**src/rtl/fetch_sequencer.sv**
```systemverilog
// -----------------------------------------------------------------------------
// fetch_sequencer
//
// Control FSM that walks the 16-bit program counter through reset-vector load,
// instruction fetch, post-fetch increment and branch load. It drives the
// external program counter's load/inc/data_in16 ports, issues reads on the
// memory read port, hands each fetched instruction to the execute stage, and
// supports halt/resume plus a stuck-memory timeout that parks the FSM in FAULT.
//
// Parameters
//   RESET_VECTOR  address loaded into the PC when leaving IDLE
//   ACK_TIMEOUT   WAIT cycles without mem_ack before FAULT (0 disables)
//
// Ports
//   clk, reset_n        single rising-edge clock, async active-low reset
//   run                 start from IDLE / resume from HALT
//   halt_req            go to HALT instead of FETCH when exec_done arrives
//   pc_value            current PC (PC data_out16)
//   pc_load, pc_inc     PC load / increment strobes (never both high)
//   pc_data             PC load value, 0 whenever pc_load is low
//   mem_rd, mem_addr    memory read request and address (FETCH and WAIT only)
//   mem_ack, mem_rdata  read data valid and read data
//   instr, instr_valid  instruction register and its one-cycle "new" pulse
//   exec_done           execute stage finished the current instruction
//   branch_taken        qualifies branch_target on exec_done
//   branch_target       next PC when a branch is taken
//   halted, fault       status flags for HALT and FAULT
//   state               current state encoding, for debug
// -----------------------------------------------------------------------------
module fetch_sequencer #(
  parameter logic [15:0] RESET_VECTOR = 16'h0000,
  parameter int unsigned ACK_TIMEOUT  = 255
) (
  input  logic        clk,
  input  logic        reset_n,
  input  logic        run,
  input  logic        halt_req,
  input  logic [15:0] pc_value,
  output logic        pc_load,
  output logic        pc_inc,
  output logic [15:0] pc_data,
  output logic        mem_rd,
  output logic [15:0] mem_addr,
  input  logic        mem_ack,
  input  logic [15:0] mem_rdata,
  output logic [15:0] instr,
  output logic        instr_valid,
  input  logic        exec_done,
  input  logic        branch_taken,
  input  logic [15:0] branch_target,
  output logic        halted,
  output logic        fault,
  output logic [2:0]  state
);

  typedef enum logic [2:0] {
    S_IDLE   = 3'd0,
    S_VECTOR = 3'd1,
    S_FETCH  = 3'd2,
    S_WAIT   = 3'd3,
    S_EXEC   = 3'd4,
    S_HALT   = 3'd5,
    S_FAULT  = 3'd6
  } state_t;

  // The wait counter is 8 bits wide, so only the low byte of the limit matters.
  localparam logic [7:0] ACK_LIMIT = 8'(ACK_TIMEOUT);

  state_t      state_q, state_d;
  logic [7:0]  cnt_q, cnt_d;
  logic [15:0] instr_q, instr_d;
  logic        valid_q, valid_d;

  // NOTE: every signal written below gets a default before the case statement,
  // so no path leaves a value unassigned and no latch is inferred.
  always_comb begin
    state_d  = state_q;
    cnt_d    = cnt_q;
    instr_d  = instr_q;
    valid_d  = 1'b0;
    pc_load  = 1'b0;
    pc_inc   = 1'b0;
    pc_data  = 16'h0000;
    mem_rd   = 1'b0;
    mem_addr = 16'h0000;
    halted   = 1'b0;
    fault    = 1'b0;

    case (state_q)
      S_IDLE: begin
        if (run) state_d = S_VECTOR;
      end

      S_VECTOR: begin
        pc_load = 1'b1;
        pc_data = RESET_VECTOR;
        state_d = S_FETCH;
      end

      S_FETCH: begin
        mem_rd   = 1'b1;
        mem_addr = pc_value;
        cnt_d    = 8'd0;
        state_d  = S_WAIT;
      end

      S_WAIT: begin
        mem_rd   = 1'b1;
        mem_addr = pc_value;
        if (mem_ack) begin
          // The PC steps on the same edge the instruction is captured, so it
          // already points at the next instruction while this one executes.
          pc_inc  = 1'b1;
          instr_d = mem_rdata;
          valid_d = 1'b1;
          state_d = S_EXEC;
        end else begin
          // The ack branch is checked first, so an ack landing on the final
          // permitted cycle still wins over the timeout.
          cnt_d = cnt_q + 8'd1;
          if ((ACK_LIMIT != 8'd0) && (cnt_d == ACK_LIMIT)) state_d = S_FAULT;
        end
      end

      S_EXEC: begin
        if (exec_done) begin
          if (branch_taken) begin
            pc_load = 1'b1;
            pc_data = branch_target;
          end
          // A branch load and a halt may coincide: the PC takes the target
          // and resume later fetches from it.
          state_d = halt_req ? S_HALT : S_FETCH;
        end
      end

      S_HALT: begin
        halted = 1'b1;
        if (run) state_d = S_FETCH;
      end

      S_FAULT: begin
        fault = 1'b1;
      end

      default: begin
        // Encoding 7 is never entered; fall back to IDLE if it ever appears.
        state_d = S_IDLE;
      end
    endcase
  end

  // NOTE: state uses non-blocking assignments so every register samples the
  // pre-edge values computed above, independent of statement order.
  always_ff @(posedge clk or negedge reset_n) begin
    if (!reset_n) begin
      state_q <= S_IDLE;
      cnt_q   <= 8'd0;
      // NOTE: the instruction register is reset too, so a reset mid-fetch
      // never leaves a stale instruction visible to the execute stage.
      instr_q <= 16'h0000;
      valid_q <= 1'b0;
    end else begin
      state_q <= state_d;
      cnt_q   <= cnt_d;
      instr_q <= instr_d;
      valid_q <= valid_d;
    end
  end

  assign instr       = instr_q;
  assign instr_valid = valid_q;
  assign state       = state_q;

endmodule

```
**config.mk**
```make
export PLATFORM = ihp-sg13g2
export DESIGN_NAME = fetch_sequencer
export DESIGN_NICKNAME = d
export VERILOG_FILES = /design/src/rtl/fetch_sequencer.sv
export SDC_FILE = /design/constraint.sdc
export NUM_CORES = 1
export LEC_CHECK = 0
export ABC_AREA = 1
export BUFFER_PORTS_ARGS = -buffer_cell sg13g2_buf_2
export CAP_MARGIN = 40
export CORE_ASPECT_RATIO = 1.4
export CORE_UTILIZATION = 43
export DETAILED_ROUTE_END_ITERATION = 8
export GPL_TIMING_DRIVEN = 0
export PLACE_DENSITY = 0.78
export SLEW_MARGIN = 20
export SYNTH_ARGS = -nofsm -noshare
export SYNTH_HDL_FRONTEND = slang
export SYNTH_SLANG_ARGS = --single-unit
```
**constraint.sdc**
```tcl
create_clock -name clk -period 1.2 [get_ports clk]
set_input_delay 0.24 -clock clk [delete_from_list [all_inputs] [get_ports clk]]
set_output_delay 0.24 -clock clk [all_outputs]
set_load 0.05 [all_outputs]
```
# Word-level counts from Yosys, hierarchy flattened
# Cells that the tools add are included.
[word_totals] register_bits=28 inputBits=55 word_cells=45
[classes] add_sub_neg=1 eq_ne=12 muxes=21 bitwise_logic=1 n_reduce_logical=6
[ops] op="$mux W16" count=4
[ops] op="$pmux W3 S7" count=1
[ops] op="$mux W3" count=6
[ops] op="$pmux W8 S2" count=1
[ops] op="$eq A3 B3 Y1 const B" count=3
[ops] op="$add A8 B1 Y8 const B" count=1
[ops] op="$eq A8 B8 Y1 const B" count=1
[ops] op="$mux W8" count=1
[ops] op="$ne A2 B2 Y1 const B" count=4
[ops] op="$mux W1" count=7
[ops] op="$eq A3 B2 Y1 const B" count=2
[ops] op="$reduce_and A5 Y1" count=1
[ops] op="$reduce_and A2 Y1" count=2
[ops] op="$eq A3 B1 Y1 const B" count=1
[ops] op="$logic_not A3 Y1" count=1
[ops] op="$ne A3 B3 Y1 const B" count=1
[ops] op="$pmux W1 S2" count=1
[ops] op="$reduce_bool A2 Y1" count=1
[ops] op="$reduce_or A2 Y1" count=1
[ops] op="$not A1 Y1" count=1

# Logic depth before layout (Yosys ltp)
# Gate-level depths: netlist (run 1).
[depth] ltp_word=5 depth_mapped=11

# Worst setup path after synthesis (run 1)
# OpenSTA, ideal clock, no wires.
[synth_timing] path_type="register -> output" from="register state_q[0], in the netlist state[0]" to="output pc_data[10]" arrival_ps=1306 required_ps=960 slack_ps=-346 stages_incl_launch_ff=8 path_buffers=2 cell_sequence="dfrbpq_1 -> inv_1 -> nand2_1 -> nor2_1 -> nand3_1 -> buf_1 -> buf_2 -> nor2b_1"
[synth_via] elab_chain_len=2
[synth_lines] item="start, declared" line="69" rtl="state_t state_q, state_d;"
[synth_lines] item="start signal, assigned" line="164" rtl="state_q <= state_d;"
[synth_lines] item="$eq A3 B3 Y1" line="89" rtl="case (state_q)"
[synth_lines] item="$mux W16" line="89"
[synth_lines] item="end, declared" line="41" rtl="output logic [15:0] pc_data,"
# No other way between the ends.

# Worst setup path after layout (run 1)
[layout_timing] from="register state_q[0], in the netlist state[0]" to="output pc_load"
[layout_via] elab_chain_len=2 word_cells_on_any_way=3 classes_between="eq/ne: 2; mux: 1"
[layout_lines] item="$eq A3 B3 Y1 or $eq A3 B1 Y1 (tied branches)" line="89"
[layout_lines] item="$pmux W1 S2 (*)" line="89"
[layout_lines] item="end, declared" line="39" rtl="output logic pc_load,"
# Every way passes the cells marked *; elsewhere a longest branch is shown, timed or not.

==> summary.md, run 1 <==
| Metric | Value |
|---|---|
| First-pass DRT Iterations | `4` |
| Root buffer cell | `buf_4` |
| Simple-Gate Fraction of Synth Area | `25.34%` |
| Setup ws final | `-0.1609 ns` |
| GRT Total Usage | `10.39%` |
| Crit path launch | `state[0]` |
| Hold_sp | `mem_rdata[10]` |
| Final antenna-violating net count | `0` |
| Final Setup Violations | `31` |
| Post-DP Area | `0.003857 sq mm` |
| Routing usage on Metal4 | `1.058%` |
| Worst slew pin tran | `0.2338 ns` |
| Number of synthesis warnings | `1` |
| Syn_nets | `216` |
| WL/cell | `31.79 um` |
| Post-synthesis sequential area ratio | `51.50%` |
| H-tree depth | `2` |
| ANT cells | `0` |
| TritonCTS clock tree | `done` |
| Final Max Tran Viols | `0` |
| Via density | `5.748` |
| Post-route cell area | `0.005109 sq mm` |
| Status | `finished with violations` |
| Compound-Gate Fraction of Synth Area | `6.198%` |
| Row cnt | `24` |
| Initial antenna violation count | `0` |
| CTS Hold Buffers Added | `0` |
| Top cells by area, synth | `dfrbpq_1 51%, nor2b_1 12%, mux2_1 11%, nand2_1 4.9%, a21oi_1 3.1%` |
| Final nets | `384` |
| Clk slew on worst S/H paths | `0.05 ns` |
| PD cells | `1079 mW/mm^2` |
| Required @ worst endpoint | `0.96 ns` |
| Share of cells above drive strength 1 | `58.18%` |
| WHS | `0.2327 ns` |
| Clk sink count | `28` |
| Via count | `1897` |
| GR peak layer | `Metal2` |
| Mux share of post-synthesis cell area | `10.90%` |
| Arrival @ worst endpoint | `1.12 ns` |
| Wire length of the first global-routing pass | `14130 um` |
| Final Util | `85.02%` |
| Drt total wl | `10490 um` |
| Post-route minimum period | `1.361 ns` |
| # IOs | `112` |
| Port buffer count | `111` |
| Yosys cell types | `20` |
| Die Y | `128.1 um` |
| Final hold vios | `0` |
| Period utilization | `113.4%` |
| Total Power | `5.513 mW` |
| Setup CP Type | `flop to output port` |
| Post-synthesis xor/xnor area fraction | `0.5450%` |
| Post-Syn Area per Cell | `16.54 sq um` |
| Worst-Skew Late Latency | `0.20 ns` |
| Vias in the first global route | `1825` |
| Type of the most critical hold path | `input pin to flop` |
| Overflow after GRT | `0` |
| GR Metal2 Demand/Resource | `26.21%` |
| Number of remaining DRC errors | `0` |
| Maximum Capacitance Violations | `0` |
| Initial Util | `44.32%` |
| Skew final | `0.003172 ns` |
| Share of the synthesized area in the top cell type | `51.50%` |
| Combinational family with the most area after synthesis | `simple AND/OR/NAND/NOR gates` |
| Detailed router's first-iteration violation count | `139` |
| Taps Inserted | `0` |
| Critical path capture point type | `output port` |
| Largest net degree at the start of global routing | `9` |
| Crit Path Max Fanout | `8` |
| DP HPWL | `6227 um` |
| Max transition margin | `90.67%` |
| Die Span X | `101.5 um` |
| Area Growth Syn to Fin | `91.83%` |
| Post-Syn Area | `0.002664 sq mm` |
| Max-fanout violation count | `0` |
| Die area | `0.01301 sq mm` |
| Cells after Synth | `161` |
| Worst r2r src | `state[1]` |
| Fmax | `734.8 MHz` |
| Cts bufs inserted | `5` |
| RSZ-0062 raised after global routing | `true` |
| Leading area contributor after synthesis | `dfrbpq_1` |
| Crit path launch type | `flop` |
| Metal3 Usage GRT | `16.06%` |
| Failing checks | `setup timing` |
| Post-synthesis register bit count | `28` |
| VDD IR max | `8.751 mV` |
| Routability Congestion | `0.6259` |
| P_leak | `130.0 nW` |
| Core area | `0.006009 sq mm` |
| Clock buffer depth | `2` |
==> kinds of logic (layout without fill, tap and decap cells) <==
| logic type | after synthesis | in the layout |
|---|---|---|
| simple gates | 78 | 78 |
| xor+xnor | 1 | 1 |
| flops | 28 | 28 |
| mux | 16 | 16 |
| compound gates | 18 | 18 |
| buf+inv | 20 | 189 |
==> synth_stat cells <==
cell type  instances
a21oi_1            9
a22oi_1            1
buf_1              2
buf_2              1
buf_4              1
dfrbpq_1          28
inv_1             12
inv_4              4
mux2_1            16
nand2_1           18
nand2_2            1
nand2b_1           1
nand3_1            9
nand4_1            1
nor2_1             7
nor2_2             5
nor2b_1           35
nor3_1             1
o21ai_1            8
xnor2_1            1
==> sequential cells by signal, summed over array words and instances, names as in the netlist <==
register	count
cnt_q	8
state	3
instr	16
instr_valid	1
==> timing repair <==
action                                 4_1_cts  5_1_grt
endpoints found under the hold margin        0        0
resized for setup                           92       36
setup endpoints to repair                   54       54
setup buffers                               32       24
pin swaps                                    8        6
==> layout make-up <==
| cell class | instances | area [sq um] |
|---|---|---|
| Fill cell | 171 | 899.9 |
| Timing Repair Buffer | 161 | 2083 |
| Multi-Input combinational cell | 113 | 1301 |
| Inverter | 16 | 125.2 |
| Buffer | 4 | 128.8 |
| Sequential cell | 28 | 1377 |
| Clock buffer | 8 | 94.35 |
==> through the flow <==
stage	TNS [ns]	cells	setup WS (ns)
6_report	-2.774	330	-0.1609
5_1_grt	-5.637	330	-0.2344
4_1_cts	-2.823	319	-0.1816
3_5_place_dp	-5.974	281	-0.3400
3_3_place_gp	-1.539	272	-0.1510
2_1_floorplan	-3.453	161	-0.1621
==> cells in the final DEF, fill, tap and decap left out, types with 9 or more instances in the layout <==
| cell type | netlist | routed |
|---|---|---|
| mux2_1 | 16 | 16 |
| nand2_1 | 18 | 13 |
| dfrbpq_1 | 28 | 25 |
| buf_8 | 0 | 39 |
| nor2b_2 | 0 | 32 |
| buf_4 | 1 | 11 |
| inv_1 | 12 | 9 |
| buf_1 | 2 | 39 |
| buf_2 | 1 | 79 |
| nand3_1 | 9 | 9 |
==> layer usage <==
layer,wire (um),up-vias,part of all wire [%]
Metal5,3,-,0.029
Metal4,961,2,9.2
Metal3,4571,126,44
Metal2,4955,888,47
Metal1,-,881,-
==> worst paths after layout <==
kind / end / cells past startpoint / slack [ns]
max: pc_load / 9 / -0.16
min: instr[10] / 2 / 0.23
max reg2reg: cnt_q[5] / 12 / -0.01
min reg2reg: cnt_q[3] / 2 / 0.30
max in group asynchronous: instr[0] / 4 / 0.33
min in group asynchronous: instr[6] / 2 / 0.30
==> power by group <==
part	internal [mW]	switching [mW]
registers	1.79	0.154
logic	1.37	1.82
clock network	0.182	0.196
==> critical path, stage by stage (launching register included) <==
cell and delay, ns:
dfrbpq_2 0.21, inv_4 0.03, nand2_2 0.06, nor2_2 0.06, nand3_1 0.11, buf_8 0.11, buf_16 0.07, buf_16 0.07
o21ai_1 0.04, buf_4 0.15
Note: power is estimated with default switching activity, not from simulation.
==> run 2, diff against run 1 <==
Settings changed: CORE_ASPECT_RATIO 1.4 to default, CORE_MARGIN from default to 30.
==> run 2 against run 1 <==
Against the previous run: the run still ends with setup timing unresolved; utilization decreased by 1.5 points; flip-flop and latch count unchanged; via count decreased by 5.9%; total power decreased by 1.4%; register-to-register slack got worse by 0.07 ns; critical path type unchanged; largest cell class unchanged; largest power group unchanged; highest routed layer is now Metal4.
==> summary.md, run 2 (synthesized netlist as in run 1, its figures left out) <==
| Metric | Value |
|---|---|
| P_leak | `129.2 nW` |
| Routing usage on Metal4 | `0.2334%` |
| Row cnt | `20` |
| Worst r2r src | `state[1]` |
| Worst r2r path cells | `13` |
| Worst-Skew Late Latency | `0.19 ns` |
| Taps Inserted | `0` |
| Die Span X | `138.7 um` |
| Die area | `0.01924 sq mm` |
| RSZ-0062 raised after global routing | `true` |
| Routability Congestion | `0.6356` |
| Max-fanout violation count | `0` |
| Worst path max stage delay | `0.21 ns` |
| Crit path launch | `state[0]` |
| Share of cells above drive strength 1 | `58.41%` |
| Max reg flops | `16` |
| Post-place setup slack | `-0.3398 ns` |
| GR Metal2 Demand/Resource | `15.01%` |
| GRT Total Usage | `7.109%` |
| Clk slew on worst S/H paths | `0.05 ns` |
| Final Util | `83.56%` |
| RR Endpoint | `state[1]` |
| Crit Path Max Fanout | `8` |
| Critical path cell sequence | `inv_4 -> nand2_2 -> nor2_2 -> nand3_1 -> buf_8 -> buf_16 -> buf_16 -> buf_1 -> nor2b_2 -> buf_8` |
| Arrival @ worst endpoint | `1.18 ns` |
| Required @ worst endpoint | `0.96 ns` |
| Final std cells w/o fill | `315` |
| Placed insts | `281` |
| Number of remaining DRC errors | `0` |
| Final Setup Violations | `37` |
| Final Max Tran Viols | `0` |
| Clk sink count | `28` |
| Largest net degree at the start of global routing | `9` |
| Wire length of the first global-routing pass | `14460 um` |
| VDD IR max | `11.72 mV` |
| Area Growth Syn to Fin | `85.56%` |
| Skew final | `0.0009280 ns` |
| Metal3 Usage GRT | `13.34%` |
| Commonest non-fill, non-tap cells in the layout | `78 x buf_2, 38 x buf_8, 32 x nor2b_2` |
| ANT cells | `0` |
| GR peak layer | `Metal2` |
| Type of the most critical hold path | `input pin to flop` |
| Critical path capture point type | `output port` |
| Setup CP Type | `flop to output port` |
| Via density | `5.670` |
| Failing checks | `setup timing` |
| Cts bufs inserted | `5` |
| Final nets | `369` |
| Total Power | `5.434 mW` |
| Core area | `0.005915 sq mm` |
| Final antenna-violating net count | `0` |
| WL/cell | `35.91 um` |
| Worst slew pin tran | `0.2231 ns` |
| Max transition margin | `91.10%` |
| Die Y | `138.7 um` |
| Fin Setup TNS | `-4.273 ns` |
| First-pass DRT Iterations | `4` |
| Overflow after GRT | `0` |
| Post-route minimum period | `1.415 ns` |
| Status | `finished with violations` |
| Maximum Capacitance Violations | `0` |
| Initial Util | `45.03%` |
| Fmax | `706.5 MHz` |
| Root buffer cell | `buf_4` |
| PD cells | `1100 mW/mm^2` |
| Setup ws final | `-0.2154 ns` |
| # IOs | `112` |
| Crit path launch type | `flop` |
| Drt total wl | `11310 um` |
| Flop-to-flop setup slack | `-0.08 ns` |
| # fillers | `184` |
| Port buffer count | `111` |
| Final hold vios | `0` |
| Vias in the first global route | `1735` |
| Clock buffer depth | `2` |
| DP HPWL | `7308 um` |
| CTS Hold Buffers Added | `0` |
| Period utilization | `117.9%` |
| Via count | `1786` |
| Detailed router's first-iteration violation count | `133` |
| H-tree depth | `2` |
| Most common cell after layout, fill and taps aside | `buf_2` |
| Crit path to | `pc_data[8]` |
| Highest-delay cell along the critical path | `dfrbpq_2` |
| TritonCTS clock tree | `done` |
| Initial antenna violation count | `0` |
## run 2: critical path, delay by kind of cell (launching register included)
family / cells / cell delay, ns
DFF: 1 / 0.21
and+or+nand+nor: 4 / 0.31
buffers and inverters: 6 / 0.46
## run 2: cell type report
class	instances	area, sq um	area share [%]
Inverter	16	116.1	2.349
Buffer	4	128.8	2.606
Multi-Input combinational cell	113	1292	26.14
Sequential cell	28	1377	27.86
Clock buffer	8	94.35	1.909
Timing Repair Buffer	146	1934	39.13
## run 2: metrics by stage
step / instance area [sq um] / hold slack (ns)
final: 4942 / 0.2343
after global routing: 4942 / 0.2218
after CTS: 4777 / 0.2274
after detailed placement: 3857 / 0.2785
after global placement: 3792 / 0.2788
after floorplan: 2785 / 0.2663
## run 2: worst min-delay path by stage
stage	from	to	slack [ns]	cells after the start
floorplan	cnt_q[3]	cnt_q[3]	0.27	2
global placement	cnt_q[3]	cnt_q[3]	0.28	2
detailed placement	cnt_q[3]	cnt_q[3]	0.28	2
CTS	mem_rdata[11]	instr[11]	0.23	2
global route	mem_rdata[10]	instr[10]	0.22	2
finish	mem_rdata[10]	instr[10]	0.23	2
## run 2: report_power, final
group          switching [mW]  internal (mW)  total (mW)
clock                   0.188          0.182       0.370
sequential              0.137           1.79        1.92
combinational            1.82           1.32        3.14
## run 2: layer usage
| metal | up-vias | wire, um |
|---|---|---|
| Metal1 | 846 | - |
| Metal2 | 822 | 4658 |
| Metal3 | 118 | 5810 |
| Metal4 | 0 | 842 |
| Metal5 | - | 0 |
## run 2: repair_timing
| action | CTS | global route |
|---|---|---|
| gates cloned | 0 | 0 |
| pin swaps | 6 | 7 |
| resized for setup | 94 | 22 |
| setup endpoints to repair | 51 | 43 |
| setup buffers | 24 | 10 |
| hold endpoints to repair | 0 | 0 |
==> run 3, diff against run 2 <==
Settings changed: ABC_AREA 1 to default, CORE_UTILIZATION 43 to 44.
==> run 3 against run 2 <==
Against the previous run: the flow still finishes with violations (setup timing); non-clock buffer count rose by 5; worst hold slack got worse by 0.0024 ns; clock power rose by 4%; routed wire length fell by 6.6%; worst setup slack improved by 0.084 ns; critical path type unchanged; largest power group unchanged.
==> summary.md, run 3 <==
| Metric | Value |
|---|---|
| Worst slew pin tran | `0.2409 ns` |
| Area Growth Syn to Fin | `81.57%` |
| Skew final | `0.006656 ns` |
| Leading area contributor after synthesis | `dfrbpq_1` |
| Status | `finished with violations` |
| Largest net degree at the start of global routing | `9` |
| Syn_nets | `219` |
| Top cells by area, synth | `dfrbpq_1 49%, mux2_1 12%, and2_1 11%, o21ai_1 4.5%, nand2_1 3.4%` |
| Critical path cell sequence | `nor2b_2 -> and3_2 -> buf_4 -> inv_1 -> o21ai_1 -> buf_4` |
| Share of cells above drive strength 1 | `50.94%` |
| ANT cells | `0` |
| PD cells | `1156 mW/mm^2` |
| Final Setup Violations | `34` |
| Max-fanout violation count | `0` |
| Routed length on Metal2 | `5830 um` |
| P_leak | `143.6 nW` |
| Final std cells w/o fill | `318` |
| Comb pwr share | `59.1%` |
| Period utilization | `110.9%` |
| Via count | `1759` |
| VDD IR max | `10.91 mV` |
| Max reg flops | `16` |
| Final nets | `372` |
| Core area | `0.006287 sq mm` |
| Post-route cell area | `0.005077 sq mm` |
| Post-synthesis sequential area ratio | `49.06%` |
| Post-route minimum period | `1.331 ns` |
| Critical path capture point type | `output port` |
| RSZ-0062 raised after global routing | `true` |
| DP HPWL | `7596 um` |
| Top cells by count, synth | `33 x and2_1, 28 x dfrbpq_1, 19 x mux2_1, 14 x o21ai_1, 13 x nand2_1` |
| Metal3 Routed Length | `4500 um` |
| Yosys cell types | `26` |
| Crit Path Max Fanout | `7` |
| Metal4 WL | `234 um` |
| Wire length of the first global-routing pass | `14310 um` |
| Clk slew on worst S/H paths | `0.05 ns` |
| Psw | `2.226 mW` |
| Type of the most critical hold path | `input pin to flop` |
| Failing checks | `setup timing` |
| Final antenna-violating net count | `0` |
| # IOs | `112` |
| Cell mode on critical path | `buf_4` |
| Fmax | `751.2 MHz` |
| Fin Setup TNS | `-3.035 ns` |
| Taps Inserted | `0` |
| WL/cell | `33.22 um` |
| GRT Total Usage | `6.873%` |
| Placed insts | `286` |
| Bufs and invs on worst path | `3` |
| Post-Syn Area | `0.002796 sq mm` |
| Sequential fraction of design power | `34.4%` |
| Detailed router's first-iteration violation count | `75` |
| Highest-delay cell along the critical path | `dfrbpq_2` |
| Most common cell after layout, fill and taps aside | `buf_2` |
| Clock buffer depth | `2` |
| Max transition margin | `90.39%` |
| Routability Congestion | `0.6024` |
| Crit path launch type | `flop` |
| Die Y | `139.7 um` |
| H-tree depth | `2` |
| Root buffer cell | `buf_4` |
| Overflow after GRT | `0` |
| Setup CP Type | `flop to output port` |
| Drt total wl | `10560 um` |
| Die area | `0.01952 sq mm` |
| Ys flop type | `dfrbpq_1` |
| Vias in the first global route | `1747` |
| Initial Util | `44.47%` |
| Cts bufs inserted | `5` |
| CTS Hold Buffers Added | `0` |
| Required @ worst endpoint | `0.96 ns` |
| Port buffer count | `110` |
| Die Span X | `139.7 um` |
| Commonest non-fill, non-tap cells in the layout | `78 x buf_2, 37 x buf_8, 30 x buf_1` |
| Post-DP Area | `0.003957 sq mm` |
| Arrival @ worst endpoint | `1.09 ns` |
| Clk sink count | `28` |
| Row cnt | `21` |
| Net Sw Frac | `37.94%` |
| Via density | `5.531` |
| Final Max Tran Viols | `0` |
| Family with the most delay on the worst path | `simple AND/OR/NAND/NOR gates` |
| Internal power | `3.641 mW` |
| Cells after Synth | `164` |
| Maximum Capacitance Violations | `0` |
| Worst-Skew Late Latency | `0.20 ns` |
| Worst path max stage delay | `0.22 ns` |
| Share of the synthesized area in the top cell type | `49.06%` |
| Initial antenna violation count | `0` |
| Setup ws final | `-0.1313 ns` |
| TritonCTS clock tree | `done` |
| First-pass DRT Iterations | `4` |
| Clk pwr share | `6.6%` |
| Count leader, synth | `and2_1` |
| Number of synthesis warnings | `1` |
| Post-Syn Area per Cell | `17.05 sq um` |
| Final hold vios | `0` |
| Number of remaining DRC errors | `0` |
| Post-synthesis register bit count | `28` |
## run 3: cell types whose count changed in the layout (fill, tap and decap cells not counted), sizes merged, moves of 5 or more
cell   previous run  this run
and2              0        33
nor2b            35         2
nand3             9         2
nand2            19        13
nor2             12         6
o21ai             8        14
buf             158       163
inv              16        11
## run 3: metal layers
layer   part of all wire [%]  up-vias  GRT usage, %
Metal1                     -      874             -
Metal2                    55      831         17.54
Metal3                    43       54         10.70
Metal4                   2.2        0       0.04676
Metal5                     0        -             0
## run 3: path summary, 6_finish.rpt
path | from | end | slack (ns) | cells after the start
max | state[2] | pc_load | -0.13 | 6
min | mem_rdata[6] | instr[6] | 0.23 | 2
max reg2reg | state[2] | cnt_q[0] | 0 | 13
min reg2reg | instr[6] | instr[6] | 0.32 | 1
max in group asynchronous | reset_n | instr[3] | 0.43 | 3
min in group asynchronous | reset_n | instr_valid | 0.42 | 2
## run 3: metrics by stage
stage	power (mW)	worst slack (ns)	utilization, %	hold WS, ns
after floorplan	3.746	0.001179	-	0.2807
after CTS	5.802	-0.1662	79.28	0.2281
after global placement	4.422	-0.1190	61.56	0.2994
after global routing	6.072	-0.1806	80.75	0.2221
after detailed placement	4.512	-0.5309	62.94	0.3060
final	5.867	-0.1313	80.75	0.2319
## run 3: power by group through the flow
| stage | clock network (mW) | registers, mW | logic [mW] |
|---|---|---|---|
| 2_1_floorplan | 0 | 2.53 | 1.22 |
| 3_3_place_gp | 0 | 2.02 | 2.41 |
| 6_report | 0.384 | 2.02 | 3.47 |
| 4_1_cts | 0.381 | 1.99 | 3.43 |
| 5_1_grt | 0.412 | 2.05 | 3.61 |
| 3_5_place_dp | 0 | 2.01 | 2.50 |
## run 3: repair_timing
action                     4_1_cts  5_1_grt
setup endpoints to repair       56       55
setup buffers                   29        7
pin swaps                       14       13
cloned                           0        0
resized for setup               94       24
## run 3: logic make-up after synthesis
logic type | Yosys count | share of synthesized area [%]
and+or+nand+nor | 74 | 24.21
xor gates and xnor gates | 1 | 0.5191
buffers and inverters | 20 | 6.489
AOI/OAI and AO/OA | 22 | 7.398
DFF | 28 | 49.06
muxes | 19 | 12.33
## run 3: worst register-to-register path: cells and delay by family, from the launching register on
family,cells,stage delay (ns)
buffers and inverters,10,0.67
flip-flops,1,0.22
AND/OR/NAND/NOR,2,0.16
AO/OA/AOI/OAI,1,0.04
## run 3: final cells by class
cell class              count  area, sq um
repair buffers            148         2043
flip-flops and latches     28         1377
multi-input cells         116         1290
fillers                   231         1210
plain buffers               7        199.6
clock buffers               8        94.35
inverters                  11        72.58
